### src/rtl/sram_bist_logger.sv
// Captures the first DEPTH BIST read mismatches (address, expected, actual) in arrival
// order, keeps a saturating error count and flags overflow beyond the record capacity.
module sram_bist_logger #(
    parameter int DEPTH  = 4,
    parameter int ADDR_W = 18,
    parameter int DATA_W = 16,
    parameter int CNT_W  = 16
) (
    input  logic                     clock,
    input  logic                     resetn,
    input  logic                     log_start,
    input  logic                     cmp_valid,
    input  logic [ADDR_W-1:0]        cmp_address,
    input  logic [DATA_W-1:0]        cmp_expected,
    input  logic [DATA_W-1:0]        cmp_actual,
    input  logic                     bist_finish,
    input  logic [$clog2(DEPTH)-1:0] log_index,
    output logic [ADDR_W-1:0]        log_address,
    output logic [DATA_W-1:0]        log_expected,
    output logic [DATA_W-1:0]        log_actual,
    output logic                     log_entry_valid,
    output logic [CNT_W-1:0]         error_count,
    output logic                     log_overflow,
    output logic                     any_mismatch,
    output logic [1:0]               log_state
);

    localparam int IDX_W = $clog2(DEPTH);
    localparam logic [IDX_W:0] FULL = (IDX_W + 1)'(DEPTH);

    typedef enum logic [1:0] {
        IDLE  = 2'b00,
        ARMED = 2'b01,
        DONE  = 2'b10
    } state_t;

    state_t             state;
    state_t             state_next;
    logic               start_prev;
    logic               start_edge;
    logic               capture;
    logic               store;
    logic [IDX_W:0]     rec_count;
    logic [IDX_W-1:0]   wr_idx;
    logic [DEPTH-1:0]   rec_valid;
    logic [ADDR_W-1:0]  rec_address  [DEPTH];
    logic [DATA_W-1:0]  rec_expected [DEPTH];
    logic [DATA_W-1:0]  rec_actual   [DEPTH];

    assign start_edge = log_start & ~start_prev;

    always_ff @(posedge clock) begin
        if (!resetn) begin
            state <= IDLE;
        end else begin
            state <= state_next;
        end
    end

    // A start edge re-arms from any state and wins over bist_finish.
    always_comb begin
        state_next = state;
        case (state)
            IDLE:    if (start_edge) state_next = ARMED;
            ARMED:   if (start_edge) state_next = ARMED;
                     else if (bist_finish) state_next = DONE;
            DONE:    if (start_edge) state_next = ARMED;
            default: state_next = IDLE;
        endcase
    end

    always_comb begin
        log_state = state;
        capture   = (state == ARMED) && cmp_valid && (cmp_expected != cmp_actual) && !start_edge;
        store     = capture && (rec_count < FULL);
    end

    assign wr_idx = rec_count[IDX_W-1:0];

    always_ff @(posedge clock) begin
        if (!resetn) begin
            start_prev   <= 1'b0;
            error_count  <= '0;
            rec_count    <= '0;
            rec_valid    <= '0;
            log_overflow <= 1'b0;
        end else begin
            start_prev <= log_start;
            if (start_edge) begin
                error_count  <= '0;
                rec_count    <= '0;
                rec_valid    <= '0;
                log_overflow <= 1'b0;
            end else if (capture) begin
                if (error_count != '1) error_count <= error_count + CNT_W'(1);
                if (store) begin
                    rec_valid[wr_idx] <= 1'b1;
                    rec_count         <= rec_count + (IDX_W + 1)'(1);
                end else begin
                    log_overflow <= 1'b1;
                end
            end
        end
    end

    // Record payloads need no reset; readout is gated by the valid bits.
    always_ff @(posedge clock) begin
        if (resetn && store) begin
            rec_address[wr_idx]  <= cmp_address;
            rec_expected[wr_idx] <= cmp_expected;
            rec_actual[wr_idx]   <= cmp_actual;
        end
    end

    always_comb begin
        log_entry_valid = rec_valid[log_index];
        log_address     = log_entry_valid ? rec_address[log_index]  : '0;
        log_expected    = log_entry_valid ? rec_expected[log_index] : '0;
        log_actual      = log_entry_valid ? rec_actual[log_index]   : '0;
    end

    assign any_mismatch = |error_count;

endmodule

### config.mk
export PLATFORM = ihp-sg13g2
export DESIGN_NAME = sram_bist_logger
export DESIGN_NICKNAME = d
export VERILOG_FILES = /design/src/rtl/sram_bist_logger.sv
export SDC_FILE = /design/constraint.sdc
export NUM_CORES = 1
export LEC_CHECK = 0
export BUFFER_PORTS_ARGS = -buffer_cell sg13g2_buf_1
export CORE_MARGIN = 25
export CORE_UTILIZATION = 54
export CTS_BUF_LIST = sg13g2_buf_8
export CTS_CLUSTER_SIZE = 4
export DETAILED_ROUTE_END_ITERATION = 16
export GPL_TIMING_DRIVEN = 0
export PLACE_DENSITY = 0.8
export SYNTH_ARGS = -nofsm -noshare
export SYNTH_HDL_FRONTEND = slang
export SYNTH_SLANG_ARGS = --single-unit
### constraint.sdc
create_clock -name clock -period 1.15 [get_ports clock]
set_input_delay 0.115 -clock clock [delete_from_list [all_inputs] [get_ports clock]]
set_output_delay 0.115 -clock clock [all_outputs]
set_load 0.02 [all_outputs]
### ihp-sg13g2_excerpts/config.mk
# Some lines of ihp-sg13g2/config.mk
# A value set with ?= is a default, which the design's own settings replace.
export DONT_USE_CELLS += \
sg13g2_lgcp_1 \
sg13g2_sighold \
sg13g2_slgcp_1 \
sg13g2_dfrbp_2
export CORE_MARGIN ?= 17.5
export PLACE_DENSITY ?= 0.65
export MIN_ROUTING_LAYER    ?= Metal2
export MAX_ROUTING_LAYER    ?= Metal5
### ihp-sg13g2_excerpts/tech.lef
# Some lines of ihp-sg13g2/lef/sg13g2_tech.lef
LAYER Metal1
  TYPE ROUTING ;
  DIRECTION HORIZONTAL ;
  PITCH 0.42 ;
  WIDTH 0.16 ;
END Metal1
LAYER Metal2
  TYPE ROUTING ;
  DIRECTION VERTICAL ;
  PITCH 0.48 ;
  WIDTH 0.20 ;
END Metal2
LAYER Metal3
  TYPE ROUTING ;
  DIRECTION HORIZONTAL ;
  PITCH 0.42 ;
  WIDTH 0.20 ;
END Metal3
LAYER Metal4
  TYPE ROUTING ;
  DIRECTION VERTICAL ;
  PITCH 0.48 ;
  WIDTH 0.20 ;
END Metal4
LAYER Metal5
  TYPE ROUTING ;
  DIRECTION HORIZONTAL ;
  PITCH 0.42 ;
  WIDTH 0.20 ;
END Metal5
# Some lines of ihp-sg13g2/lef/sg13g2_stdcell.lef
SITE CoreSite
  CLASS CORE ;
  SIZE 0.48 BY 3.78 ;
END CoreSite
### ihp-sg13g2_excerpts/setRC.tcl
# Some lines of ihp-sg13g2/setRC.tcl
# Resistance in kohm and capacitance in pF, per um of wire. Final timing uses extracted values instead.
set_layer_rc -layer Metal2 -resistance 2.53519E-03 -capacitance 1.69121E-04
set_layer_rc -layer Metal3 -resistance 1.54329E-03 -capacitance 1.82832E-04
set_layer_rc -layer Metal4 -resistance 6.31424E-04 -capacitance 1.66454E-04
set_layer_rc -layer Metal5 -resistance 6.84051E-04 -capacitance 8.57431E-05
set_wire_rc -signal -resistance 2.07259E-03 -capacitance 1.73072E-04
set_wire_rc -clock -resistance 2.48603E-03 -capacitance 1.44812E-04
### ihp-sg13g2_excerpts/cells.lib
/* Excerpt of the cell library that the flow read, with its values unchanged. It holds, for a
   selection of cell families, the type with the most total area after synthesis (run 1). It also
   covers part of the worst setup path after synthesis (run 1). Delay tables are given for some arcs
   of that path, cut to the rows and columns near its slews and loads. Of an arc's conditions, only
   those that set its delay on the path are kept. The other tables are samples, cut to their first
   index points. Other cells, attributes and tables are omitted. */
/* ihp-sg13g2/lib/sg13g2_stdcell_typ_1p20V_25C.lib */
library (sg13g2_stdcell_typ_1p20V_25C) {
  delay_model : table_lookup;
  capacitive_load_unit (1,pf);
  leakage_power_unit : "1pW";
  time_unit : "1ns";
  voltage_unit : "1V";
  nom_temperature : 25;
  nom_voltage : 1.2;
  operating_conditions (sg13g2_stdcell_typ_1p20V_25C) {
    process : 1;
    temperature : 25;
    voltage : 1.2;
  }
  lu_table_template (TIMING_DELAY_7x7ds1) {
    variable_1 : input_net_transition;
    variable_2 : total_output_net_capacitance;
  }
  power_lut_template (passive_POWER_7x1ds1) {
    variable_1 : input_transition_time;
  }
  cell (sg13g2_and2_1) {
    area : 9.072;
    cell_leakage_power : 137.61;
    pin (X) {
      direction : "output";
      function : "(A*B)";
      timing () {
        related_pin : "B";
        timing_sense : positive_unate;
        timing_type : combinational;
        cell_fall (TIMING_DELAY_7x7ds1) {
          index_1 ("0.0186, 0.0966");
          index_2 ("0.001, 0.0234, 0.039");
          values ( \
            "0.0614448, 0.117965, 0.153018", \
            "0.0973659, 0.155017, 0.190214" \
          );
        }
      }
    }
    pin (A) {
      direction : "input";
      capacitance : 0.00254256;
    }
    pin (B) {
      direction : "input";
      capacitance : 0.00253612;
    }
  }
  cell (sg13g2_buf_2) {
    area : 9.072;
    pin (X) {
      direction : "output";
      function : "A";
      timing () {
        related_pin : "A";
        timing_sense : positive_unate;
        timing_type : combinational;
        cell_fall (TIMING_DELAY_7x7ds1) {
          index_1 ("0.0186, 0.0966");
          index_2 ("0.001, 0.0468");
          values ( \
            "0.0610477, 0.122568", \
            "0.0973287, 0.160149" \
          );
        }
      }
    }
    pin (A) {
      direction : "input";
      capacitance : 0.00261926;
    }
  }
  cell (sg13g2_buf_8) {
    area : 23.5872;
    cell_leakage_power : 692.69;
    pin (X) {
      direction : "output";
      function : "A";
    }
    pin (A) {
      direction : "input";
      capacitance : 0.00856578;
    }
  }
  cell (sg13g2_dfrbpq_1) {
    area : 48.9888;
    cell_leakage_power : 510.516;
    pin (Q) {
      direction : "output";
      function : "IQ";
    }
    pin (CLK) {
      direction : "input";
      capacitance : 0.00276968;
      internal_power () {
        rise_power (passive_POWER_7x1ds1) {
          index_1 ("0.0186, 0.0966, 0.174");
          values ( \
            "0.0110468, 0.0106605, 0.0106869" \
          );
        }
      }
    }
    pin (D) {
      direction : "input";
      capacitance : 0.00141962;
    }
    pin (RESET_B) {
      direction : "input";
      capacitance : 0.00508666;
    }
    ff (IQ,IQN) {
      clear : "RESET_B'";
      clocked_on : "CLK";
      next_state : "D";
    }
  }
  cell (sg13g2_mux2_1) {
    area : 18.144;
    cell_leakage_power : 246.339;
    pin (X) {
      direction : "output";
      function : "(!S*A0)+(S*A1)";
      timing () {
        related_pin : "S";
        timing_sense : negative_unate;
        timing_type : combinational;
        when : "(A0 * !A1)";
        cell_fall (TIMING_DELAY_7x7ds1) {
          index_1 ("0.0186, 0.0966");
          index_2 ("0.001, 0.0234");
          values ( \
            "0.138607, 0.204684", \
            "0.171992, 0.237997" \
          );
        }
      }
    }
    pin (A0) {
      direction : "input";
      capacitance : 0.00278055;
    }
    pin (A1) {
      direction : "input";
      capacitance : 0.00288461;
    }
    pin (S) {
      direction : "input";
      capacitance : 0.00505031;
    }
  }
  cell (sg13g2_nand4_1) {
    area : 10.8864;
    pin (Y) {
      direction : "output";
      function : "!(A*B*C*D)";
      timing () {
        related_pin : "C";
        timing_sense : negative_unate;
        timing_type : combinational;
        cell_fall (TIMING_DELAY_7x7ds1) {
          index_1 ("0.0186, 0.0966, 0.174");
          index_2 ("0.001, 0.0234");
          values ( \
            "0.0791897, 0.257114", \
            "0.10484, 0.287102", \
            "0.122763, 0.31317" \
          );
        }
      }
    }
    pin (A) {
      direction : "input";
      capacitance : 0.00287103;
    }
    pin (B) {
      direction : "input";
      capacitance : 0.00301034;
    }
    pin (C) {
      direction : "input";
      capacitance : 0.00302907;
    }
    pin (D) {
      direction : "input";
      capacitance : 0.00299934;
    }
  }
  cell (sg13g2_or4_1) {
    area : 14.5152;
    pin (X) {
      direction : "output";
      function : "(A+B+C+D)";
      timing () {
        related_pin : "B";
        timing_sense : positive_unate;
        timing_type : combinational;
        cell_fall (TIMING_DELAY_7x7ds1) {
          index_1 ("0.0966, 0.174");
          index_2 ("0.001, 0.0234, 0.039");
          values ( \
            "0.207851, 0.294941, 0.336359", \
            "0.227657, 0.315357, 0.35701" \
          );
        }
      }
    }
    pin (A) {
      direction : "input";
      capacitance : 0.00258785;
    }
    pin (B) {
      direction : "input";
      capacitance : 0.00249715;
    }
    pin (C) {
      direction : "input";
      capacitance : 0.00246439;
    }
    pin (D) {
      direction : "input";
      capacitance : 0.00238229;
    }
  }
  cell (sg13g2_xor2_1) {
    area : 14.5152;
    cell_leakage_power : 184.817;
    pin (X) {
      direction : "output";
      function : "(A^B)";
    }
    pin (A) {
      direction : "input";
      capacitance : 0.00574527;
    }
    pin (B) {
      direction : "input";
      capacitance : 0.00513561;
    }
  }
}
# After elaboration in Yosys (flattened, before gate mapping)
# Memory sizes are Yosys's and may differ from the RTL's.
# Index checks and enable logic that the tools add are counted.
# op_classes
add_sub_neg,2
magnitude_cmp,4
n_eq_ne,6
mux,13
n_bitwise,5
n_reduce_logical,15
# ops
op,count
$mux 16,2
$mux 18,1
$add 16x1->16 const B,1
$ne 16x16->1,1
$ne 16x16->1 const B,1
$reduce_or 16->1,1
$reduce_and 2->1,4
$logic_and 1x1->1,6
$lt 2x3->1 const B,2
$mux 2,3
$mux 1,4
$or 4x4->4,1
$pmux 2 s2,1
$reduce_or 2->1,2
$add 3x1->3 const B,1
$lt 3x3->1 const B,1
$ne 3x3->1 const B,1
$not 1->1,3
$bmux 1 s2,1
$demux 1 s2,1
$eq 2x1->1 const B,1
$eq 2x2->1 const B,1
$ge 2x1->1 const B,1
$logic_not 2->1,1
other kinds (3),3
# totals
register_bits,27
mem_bits_rw,200
out_inout_bits,71
wordCells,54
memories,3
# memory_table
name,words,width,rd,rd_ports_with_merged_regs,wr,line,source
rec_address,4,18,1,0,1,46,logic [ADDR_W-1:0] rec_address [DEPTH];
rec_actual,4,16,1,0,1,48,logic [DATA_W-1:0] rec_actual [DEPTH];
rec_expected,4,16,1,0,1,47,logic [DATA_W-1:0] rec_expected [DEPTH];

# Logic depth before layout (Yosys ltp)
# Gate-level depths: netlist (run 1).
# logic_depth
depth_word,8
depth_mapped,8
depth_no_buf,5

# Worst setup path before layout (run 1)
# Ideal clock, no wire load.
# synth_path
kind,register to register
from,reg error_count[6]
to,reg error_count[3]
setup_time_ns,0.122
arrival_ns,1.194
required_time_ns,1.028
setup_slack_ns,-0.166
path_stages_with_launch,9
synth_period_minus_slack_ns,1.316
cell_sequence,dfrbpq_1 buf_4 nand4_1 or4_1 buf_2 and2_1 buf_2 nand4_1 mux2_1
# synth_via
elab_chain_cells,2
# synth_lines
element,line,source
from (decl),22,"output logic [CNT_W-1:0] error_count,"
from (signal assigned),95,if (error_count != '1) error_count <= error_count + CNT_W'(1);
$ne 16x16->1,95,
$reduce_and 2->1 (no line),n/a,
# Every way passes these cells.
# A chain may end at the register's enable or synchronous reset.

# Worst setup path after layout (run 1)
# layout_path
from,reg state[1] (netlist: log_state[1])
to,mem rec_expected[3][10]
# layout_via
elab_chain_cells,8
# layout_lines
element,line,source
from (decl),37,state_t state;
from (signal assigned),56,state <= state_next;
$eq 2x1->1,74,capture = (state == ARMED) && cmp_valid && (cmp_expected != cmp_actual) && !start_edge;
$logic_and 1x1->1 (3 in series),74,
$logic_and 1x1->1,75,store = capture && (rec_count < FULL);
$logic_and 1x1->1,108,if (resetn && store) begin
$mux 1,108,
$mux 1 (not written as such),110,rec_expected[wr_idx] <= cmp_expected;
to (decl),47,
# Every way passes these cells.

# Cells and area after synthesis (run 1), for the excerpt's cell types
# synth_cells_by_type
lib_cell,count,total_area_um2
dfrbpq_1,227,11120.5
mux2_1,211,3828.4
and2_1,67,607.8
buf_8,18,424.6
xor2_1,16,232.2
nand4_1,18,196.0
buf_2,6,54.4
or4_1,1,14.5
types not in the excerpt (24),178,3331.2
total,742,19809.6

# Cell delays on the worst setup path before layout (run 1)
# Ideal clock, no wire load.
# synth_launch
kind,register to register
launch_clk_at_ns,0.0000
# synth_arcs
lib_cell,pins,edge_in_out,input_slew_ns,load_cap_pF,arc_delay_ns
dfrbpq_1,CLK to Q,rise to rise,0.0000,0.0239,0.2137
buf_4,A to X,rise to rise,0.1050,0.0174,0.1294
nand4_1,C to Y,rise to fall,0.0381,0.0112,0.1675
or4_1,B to X,fall to fall,0.1699,0.0026,0.2328
buf_2,A to X,fall to fall,0.0417,0.0165,0.0927
and2_1,B to X,fall to fall,0.0388,0.0026,0.0747
buf_2,A to X,fall to fall,0.0205,0.0115,0.0760
nand4_1,D to Y,fall to rise,0.0310,0.0051,0.0518
mux2_1,S to X,rise to fall,0.0545,0.0014,0.1552
# synth_capture
arrival_ns,1.1939
required_time_ns,1.0282
setup_slack_ns,-0.1657

==> impl_metrics.tcl, run 1 <==
set metrics [dict create \
    hold_violations 0 \
    crit_path_start_kind "register" \
    hold_ws_ns 0.0218 \
    cpMostUsedCell "buf_16" \
    grt_usage_pct 9.94 \
    critPathMaxStageDelay_ns 0.20 \
    ys_ff_latch 227 \
    leakage_nw 771 \
    pre_cts_slack_ns -0.735 \
    clock_sinks 227 \
    tightest_slew_ns 0.233 \
    status "finished with violations" \
    via_per_inst 6.23 \
    yosysTopAreaCellShare_pct 56.1 \
    hold_path_depth 3 \
    grt_setup_unrepaired "true" \
    drt_pre_antenna_iters 5 \
    numCtsBuffers 74 \
    grt_pass1_vias 8320 \
    coreArea_mm2 0.0361 \
    ys_types 32 \
    max_slew_margin_pct 90.7 \
    tap_cells 0 \
    vias 8346 \
    slew_viol_final 0 \
    netlist_area_mm2 0.0198 \
    finalSetupTns_ns -56.26 \
    critical_path_arrival_ns 1.69 \
    clockBufferDepth 3 \
    critPathMaxFanout 8 \
    drcViolationCount 0 \
    yosysWarnings 1 \
    worstSetupEndpointType "register" \
    final_util_pct 81.2 \
    num-nets-final 1384 \
    rows 50 \
    root_buffer "buf_8" \
    critPathRequiredTime_ns 1.35 \
    start_util_pct 54.9 \
    ant_nets 0 \
    area_delta_synth_final_pct 48.0 \
    p_per_area_mw_per_mm2 715 \
    yosys-top-cells-area "dfrbpq_1, mux2_1, mux4_1, and2_1, buf_8" \
    drtIter0Drc 538 \
    clk_pin_slew_ns 0.03 \
    fin_ws_ns -0.340 \
    dp_hpwl_mm 29.0 \
    synthCells 742 \
    drv_fanout 1 \
    fin_cells 1339 \
    violations "max-fanout violations, negative setup slack" \
    cpMaxStageDelayCell "nand4_1" \
    ys_seq_area_share_pct 56.1 \
    antenna_found_initial 0 \
    crit_cells 10 \
    grt_overflow 0 \
    maxCapViolations 0 \
    final.setup_skew_ns 0.0116 \
    clock_latency_ns 0.32 \
    die_x_um 242 \
    wl_mm 50.6 \
    fp.dieH_um 242 \
    worstPathCellList "nand3b_1, buf_4, nor2_2, buf_2, buf_1, nand4_1, buf_8, buf_16, buf_16, mux2_1" \
    dp_cells 1135 \
    htreeDepth 4 \
    ff2ff_path_depth 10 \
    drive_gt1_share_pct 25.0 \
    die_area_mm2 0.0583 \
    period_needed_ns 1.49 \
    yosys.area.top_type "dfrbpq_1" \
    io_buffers 124 \
    fmaxAchievable_ghz 0.671 \
    ios 128 \
    crit_type "register to register" \
    antenna_cells 0 \
    gp_congestion 0.516 \
    postSynthAreaPerCell_um2 26.7 \
    setup_viol 274 \
    wire_per_inst_um 37.8 \
    ir_drop_v 0.0125 \
    grt_pass1_wl_mm 65.0 \
    cp_num_buf_inv 6 \
    grt_start_max_net_pins 17 \
    path_delay_family "buffers and inverters" \
    min_path_type "input port to register" \
    cts_tree "built" \
    fin_crit_sh_pct 130 \
]
synth_stat cells, drive strengths merged:
cell      n
nand2b    2
a221oi    1
or4       1
mux2    211
or3       4
inv      10
and3      1
and2     67
buf      59
tiehi     1
nor3      4
xor2     16
nand3    11
and4      2
a21oi    14
nor2b     3
o21ai     6
nand3b    4
nand2     5
nand4    18
nor2     14
mux4     51
a21o      1
dfrbpq  227
nor4      9
layout make-up:
type                    count  area (µm²)
inverters                  10        54.4
tie cells                 227        1650
fillers                  1077        6780
plain buffers              50        1440
multi-input cells         445        7760
clock inverters             7        38.1
clock buffers              81        1910
flip-flops and latches    227       11200
repair buffers            292        5320
flip-flops by register name (all words and copies together) (netlist names):
name and cells:
log_overflow 1, error_count 16, rec_expected 64, rec_count 3, log_state 2, start_prev 1, rec_actual 64, rec_address 72
rec_valid 4
worst paths after layout:
check | from | to | slack (ns)
max reg2reg | log_state[1] | rec_expected[3][10] | -0.34
min reg2reg | log_overflow | log_overflow | 0.30
min | bist_finish | log_state[0] | 0.02
max | log_state[1] | rec_expected[3][10] | -0.34
cells by family (layout without fill, tap and decap cells):
group,count (synthesis),in the layout,synth area share (%)
other cells,1,227,0.0366
mux,262,262,29.1
buf+inv,69,440,5.35
simple gates,145,145,7.12
compound gates,22,22,1.05
flops,227,227,56.1
xor+xnor,16,16,1.17
cells in the final DEF, fill, tap and decap left out, types with 6 or more instances in the layout:
| cell | count |
|---|---|
| and2_1 | 45 |
| buf_2 | 43 |
| xor2_1 | 16 |
| dfrbpq_2 | 18 |
| and2_2 | 22 |
| buf_1 | 102 |
| a21oi_1 | 13 |
| buf_16 | 69 |
| nand3_1 | 11 |
| dfrbpq_1 | 209 |
| o21ai_1 | 6 |
| nand4_1 | 18 |
| mux4_1 | 51 |
| nor4_2 | 8 |
| nor2_1 | 13 |
| dlygate4sd3_1 | 44 |
| buf_8 | 143 |
| buf_4 | 22 |
| tiehi | 227 |
| mux2_1 | 211 |
| inv_1 | 17 |
power breakdown:
part           switching, mW  internal [mW]  total, mW
Sequential             0.240           11.5       11.7
Combinational          0.561          0.794       1.36
Clock                   2.74           5.16       7.90
per-stage QoR:
step	total power, mW	instance area, µm²
2_1_floorplan	12.4	21600
3_3_place_gp	12.7	22500
3_5_place_dp	12.7	22800
4_1_cts	20.5	27900
5_1_grt	21.4	29300
6_report	21.0	29300
timing repair:
action,in CTS,in global routing
resized for setup,329,79
hold buffers,19,25
setup endpoints to repair,276,275
setup buffers,56,25
pin swaps,30,26
hold endpoints to repair,17,36
worst register-to-register path, stage by stage, from the launching register on:
cell and delay, ns:
dfrbpq_2 0.18, nand3b_1 0.11, buf_4 0.10, nor2_2 0.08, buf_2 0.11, buf_1 0.08
nand4_1 0.20, buf_8 0.17, buf_16 0.09, buf_16 0.08, mux2_1 0.16
layer usage:
metal,track usage [%],wire length [µm]
Metal2,25.1,27600
Metal3,15.4,20700
Metal4,0.321,2280
Metal5,0,13
Note: power is estimated with default switching activity, not from simulation.
==> run 2, diff against run 1 <==
- ABC_AREA: unset -> 1
- CORE_UTILIZATION: 54 -> 49
- PLACE_DENSITY: 0.8 -> 0.73
==> run 2 against run 1 <==
Clock skew down 0.0015 ns. Count of clock-buffer cells in the layout unchanged. Power up 3.2%. Non-clock buffer count up 80. Critical path type is now input port to register. The run still ends with max-fanout violations, negative setup slack unresolved. Wire length up 31%. Die area up 9.1%. Clock power up 1%. Via count up 46%. Synthesized cell count up 74%. Sequential cell count unchanged. Critical path depth up 7.
==> impl_metrics.tcl, run 2 <==
set metrics [dict create \
    ant_nets 0 \
    rows 53 \
    grt_setup_unrepaired "true" \
    drive_gt1_share_pct 31.6 \
    ios 128 \
    synthCells 1288 \
    grt_usage_pct 11.5 \
    layout_commonest_cell "tiehi" \
    wl_metal3_mm 24.6 \
    tightest_slew_ns 0.319 \
    vias 12200 \
    setup_viol 276 \
    num-nets-final 1986 \
    die_x_um 252 \
    dp_hpwl_mm 37.4 \
    hold_ws_ns 0.0177 \
    crit_path_start_kind "input port" \
    cts_tree "built" \
    wl_metal4_mm 7.06 \
    drv_fanout 1 \
    wl_metal2_mm 34.7 \
    regArea_mm2 0.0111 \
    yosys.area.top_type "dfrbpq_1" \
    max_slew_margin_pct 87.3 \
    pre_cts_slack_ns -1.16 \
    drtIter0Drc 1311 \
    largest_register_ffs 72 \
    yosys-top-cells-area "dfrbpq_1, nand2_1, o21ai_1, a21oi_1, mux2_1" \
    antenna_cells 0 \
    final_cell_mix "tiehi, dfrbpq_1, o21ai_1" \
    wl_mm 66.5 \
    drcViolationCount 0 \
    synthMuxAreaShare_pct 4.53 \
    largestRegisters "rec_address x72, rec_actual x64, rec_expected x64" \
    antenna_found_initial 0 \
    io_buffers 125 \
    fin_ws_ns -0.573 \
    p_total_mw 21.6 \
    htreeDepth 4 \
    area_delta_synth_final_pct 65.4 \
    maxCapViolations 0 \
    fmaxAchievable_ghz 0.580 \
    grt_start_max_net_pins 17 \
    tap_cells 0 \
    clock_sinks 227 \
    grt_overflow 0 \
    coreArea_mm2 0.0404 \
    gp_congestion 0.513 \
    synth_simple_gate_area_share_pct 17.2 \
    ir_drop_v 0.00937 \
    clockBufferDepth 3 \
    status "finished with violations" \
    yosysMostFrequentCell "nand2_1" \
    top_register "rec_address" \
    period_needed_ns 1.72 \
    critical_path_arrival_ns 1.90 \
    final.setup_skew_ns 0.0101 \
    min_path_type "input port to register" \
    clk_pin_slew_ns 0.03 \
    worstSetupEndpointType "register" \
    n_fill_cell 1304 \
    highest_layer "Metal5" \
    synth_comb_area_leader "simple AND/OR/NAND/NOR gates" \
    fin_crit_sh_pct 150 \
    postSynthAreaPerCell_um2 15.6 \
    die_area_mm2 0.0636 \
    hold_violations 0 \
    via_per_inst 6.29 \
    critPathMaxFanout 8 \
    ys_ff_latch 227 \
    yosysWarnings 1 \
    final_util_pct 82.1 \
    start_util_pct 49.6 \
    synth-compound-area-share_pct 14.9 \
    synth_xor_area_share_pct 1.16 \
    grt_pass1_wl_mm 85.3 \
    drt_pre_antenna_iters 5 \
    clock_latency_ns 0.33 \
    numCtsBuffers 74 \
    root_buffer "buf_8" \
    synthFlopType "dfrbpq_1" \
    crit_type "input port to register" \
    synth_common_cells "nand2_1, dfrbpq_1, o21ai_1, inv_1, a21oi_1" \
    netlist_area_mm2 0.0200 \
    p_per_area_mw_per_mm2 652 \
    wire_per_inst_um 34.2 \
    ys_types 28 \
    grt_pass1_vias 11200 \
    ys_seq_area_share_pct 55.5 \
    yosysTopAreaCellShare_pct 55.5 \
    fp.dieH_um 252 \
    multi_input_area_mm2 0.00857 \
    critPathRequiredTime_ns 1.33 \
    slew_viol_final 0 \
    fin_area_mm2 0.0331 \
    violations "max-fanout violations, negative setup slack" \
    place_area_mm2 0.0238 \
    leakage_nw 842 \
]
==> run 2: cell count changes in the layout (fill, tap and decap cells not counted), sizes merged, moves of 14 or more <==
cell	change
nor2	+64
xnor2	+14
buf	+76
xor2	-14
inv	+119
o21ai	+195
mux4	-51
and2	-66
a21oi	+107
nand2	+325
mux2	-161
==> run 2: per-stage QoR <==
step,TNS [ns],std cells
after floorplan,-12.78,1514
final,-105.78,1941
after global routing,-123.41,1941
after global placement,-129.72,1639
after CTS,-56.48,1901
after detailed placement,-225.64,1718
==> run 2: worst max-delay path, cell delays in order <==
cell and delay, ns:
buf_2 0.08, xnor2_1 0.21, nand4_1 0.23, nor4_2 0.29, nor2_2 0.10, nand2_2 0.07
buf_8 0.09, inv_8 0.03, buf_1 0.08, nand3_1 0.08, buf_8 0.10, buf_8 0.07
buf_16 0.07, buf_16 0.07, buf_16 0.07, nand2_1 0.06, o21ai_1 0.07
==> run 2: routing by layer <==
layer   track usage [%]  up-vias
Metal5                0        -
Metal1                -     5444
Metal4            0.813       13
Metal3             16.5      850
Metal2             30.2     5907
==> run 2: report_power, final <==
group          internal (mW)  switching (mW)  total [mW]
Sequential              11.4           0.239        11.6
Combinational          0.943            1.03        1.97
Clock                   5.16            2.84        8.00
==> run 2: path summary, 6_finish.rpt <==
path / start / endpoint / slack [ns] / cells after the start
setup / recovery: cmp_expected[15] / rec_actual[1][8] / -0.57 / 17
hold / removal: cmp_expected[4] / rec_expected[1][4] / 0.02 / 3
setup reg to reg: log_state[0] / rec_actual[1][8] / -0.49 / 15
hold reg to reg: log_overflow / log_overflow / 0.28 / 2
==> run 2: cell families (layout without fill, tap and decap cells) <==
kind of cell | count (synthesis) | in the layout
buffers and inverters | 212 | 639
other | 1 | 227
multiplexers | 50 | 50
AND/OR/NAND/NOR | 455 | 455
flip-flops | 227 | 227
XOR/XNOR | 16 | 16
AO/OA/AOI/OAI | 327 | 327
==> run 2: layout make-up <==
type                            instances  area share, %
Multi-Input combinational cell        848           25.9
Sequential cell                       227           33.6
Tie cell                              227           4.97
Clock inverter                          7          0.115
Clock buffer                           81           5.77
Inverter                              129           2.39
Timing Repair Buffer                  346           21.0
Buffer                                 76           6.35
==> run 2: repair_timing <==
| action | 4_1_cts | 5_1_grt |
|---|---|---|
| endpoints found under the setup margin | 269 | 277 |
| setup buffers | 63 | 57 |
| pin swaps | 97 | 93 |
| resized for setup | 529 | 275 |
| hold buffers | 34 | 14 |
| endpoints found under the hold margin | 33 | 14 |
==> run 3, diff against run 2 <==
- CORE_ASPECT_RATIO: unset -> 1.2
- SKIP_CTS_REPAIR_TIMING: unset -> 1
- SKIP_LAST_GASP: unset -> 1
==> run 3 against run 2 <==
The flow still finishes with violations (max-fanout violations, negative setup slack). Global-route usage down 1.4 points. Maximum frequency down 1.8%. Final cell count down 2.7%. Sequential power about the same. Largest cell class unchanged. Worst hold slack better by 0.0099 ns. Sequential cell count unchanged. Highest routed layer unchanged. Cell area down 11%. Combinational power down 18%. Clock power down 2%. Utilization down 9.1 points. Non-clock buffer count down 52. Sequential share of layout area up 4.3 points.
==> impl_metrics.tcl, run 3 (same netlist as run 2, synthesis figures left out) <==
set metrics [dict create \
    setup_viol 270 \
    critPathRequiredTime_ns 1.34 \
    largestRegisters "rec_address x72, rec_actual x64, rec_expected x64" \
    multi_input_area_mm2 0.00791 \
    wire_per_inst_um 28.4 \
    critical_path_arrival_ns 1.95 \
    grt_pass1_vias 10000 \
    final.setup_skew_ns 0.00786 \
    rows 58 \
    die_x_um 235 \
    clock_sinks 227 \
    dp_hpwl_mm 38.0 \
    drtIter0Drc 616 \
    clock_latency_ns 0.32 \
    maxCapViolations 0 \
    antenna_found_initial 0 \
    top_register "rec_address" \
    drt_pre_antenna_iters 5 \
    fin_crit_sh_pct 153 \
    min_path_type "input port to register" \
    status "finished with violations" \
    grt_start_max_net_pins 17 \
    worstSetupEndpointType "register" \
    slew_viol_final 0 \
    grt_overflow 0 \
    leakage_nw 941 \
    grt_pass1_wl_mm 72.9 \
    tightest_slew_ns 0.289 \
    numCtsBuffers 74 \
    drive_gt1_share_pct 19.2 \
    root_buffer "buf_8" \
    antenna_cells 0 \
    hold_ws_ns 0.0276 \
    cts_tree "built" \
    ant_nets 0 \
    tap_cells 0 \
    htreeDepth 4 \
    p_per_area_mw_per_mm2 715 \
    layout_commonest_cell "nand2_1" \
    wl_mm 53.7 \
    n_fill_cell 1718 \
    ios 128 \
    via_per_inst 5.68 \
    fin_ws_ns -0.604 \
    fp.dieH_um 272 \
    fmaxAchievable_ghz 0.570 \
    largest_register_ffs 72 \
    start_util_pct 49.7 \
    crit_path_start "error_count[0]" \
    area_delta_synth_final_pct 46.8 \
    crit_type "register to register" \
    drcViolationCount 0 \
    clockBufferDepth 3 \
    grt_setup_unrepaired "true" \
    critPathMaxFanout 8 \
    min_from "cmp_actual[6]" \
    clk_pin_slew_ns 0.03 \
    coreArea_mm2 0.0403 \
    pre_cts_slack_ns -1.25 \
    regArea_mm2 0.0111 \
    crit_path_start_kind "register" \
    num-nets-final 1934 \
    die_area_mm2 0.0637 \
    drv_fanout 1 \
    gp_congestion 0.508 \
    grt_usage_pct 10.1 \
    period_needed_ns 1.75 \
    ir_drop_v 0.0117 \
    hold_violations 0 \
    io_buffers 125 \
    vias 10700 \
    violations "max-fanout violations, negative setup slack" \
    worstReg2RegStart "error_count[0]" \
    max_slew_margin_pct 88.5 \
    final_cell_mix "nand2_1, tiehi, dfrbpq_1" \
]
-- run 3: cell types whose count changed in the layout (fill, tap and decap cells not counted), moves of 31 or more --
cell and delta:
nand2_1 +142, nand2_2 -142, buf_16 -68, nor2_1 +32
nor2_2 -32, buf_1 +31
-- run 3: power breakdown --
group | switching, mW | internal, mW | total (mW)
Sequential | 0.180 | 11.4 | 11.6
Combinational | 0.884 | 0.737 | 1.62
Clock | 2.65 | 5.16 | 7.81
-- run 3: metrics by stage --
| step | area [µm²] | instances | total power, mW | util, % | setup TNS [ns] |
|---|---|---|---|---|---|
| after floorplan | 22300 | 1514 | 12.5 | - | -12.78 |
| after global placement | 23300 | 1639 | 12.8 | 57.7 | -147.15 |
| after detailed placement | 23800 | 1718 | 12.9 | 59.1 | -244.16 |
| after CTS | 25800 | 1806 | 20.6 | 64.0 | -177.27 |
| after global routing | 29400 | 1889 | 21.6 | 73.0 | -107.22 |
| final | 29400 | 1889 | 21.0 | 73.0 | -87.22 |
-- run 3: area by class of cell --
type	count	share of cell area (%)
clock inverter	7	0.130
multi-input combinational	848	26.9
clock buffer	81	6.50
inverter	129	2.53
sequential	227	37.9
buffer	78	5.56
tie	227	5.60
timing repair buffer	292	14.9
-- run 3: critical path, stage by stage (launching register included) --
cell and delay, ns:
dfrbpq_2 0.19, nand2_2 0.08, nor3_2 0.15, nand4_1 0.17, nor3_2 0.17, nand3_1 0.18, nor3_2 0.17, nand3_1 0.11
buf_4 0.10, buf_8 0.08, buf_16 0.07, nand3_1 0.04, nand2_1 0.06, nor2_1 0.07
-- run 3: routing by layer --
layer | track usage [%] | wire length [µm] | up-vias
Metal1 | - | - | 5331
Metal4 | 0.584 | 4440 | 2
Metal5 | 0 | 3 | -
Metal2 | 26.8 | 28500 | 4905
Metal3 | 14.6 | 20700 | 488
-- run 3: final timing paths --
| kind | endpoint | depth (start not counted) | slack (ns) |
|---|---|---|---|
| worst min-delay path | rec_actual[3][6] | 3 | 0.03 |
| worst max-delay path | error_count[2] | 13 | -0.60 |
| worst min register to register | rec_address[3][14] | 2 | 0.28 |
| worst max register to register | error_count[2] | 13 | -0.60 |
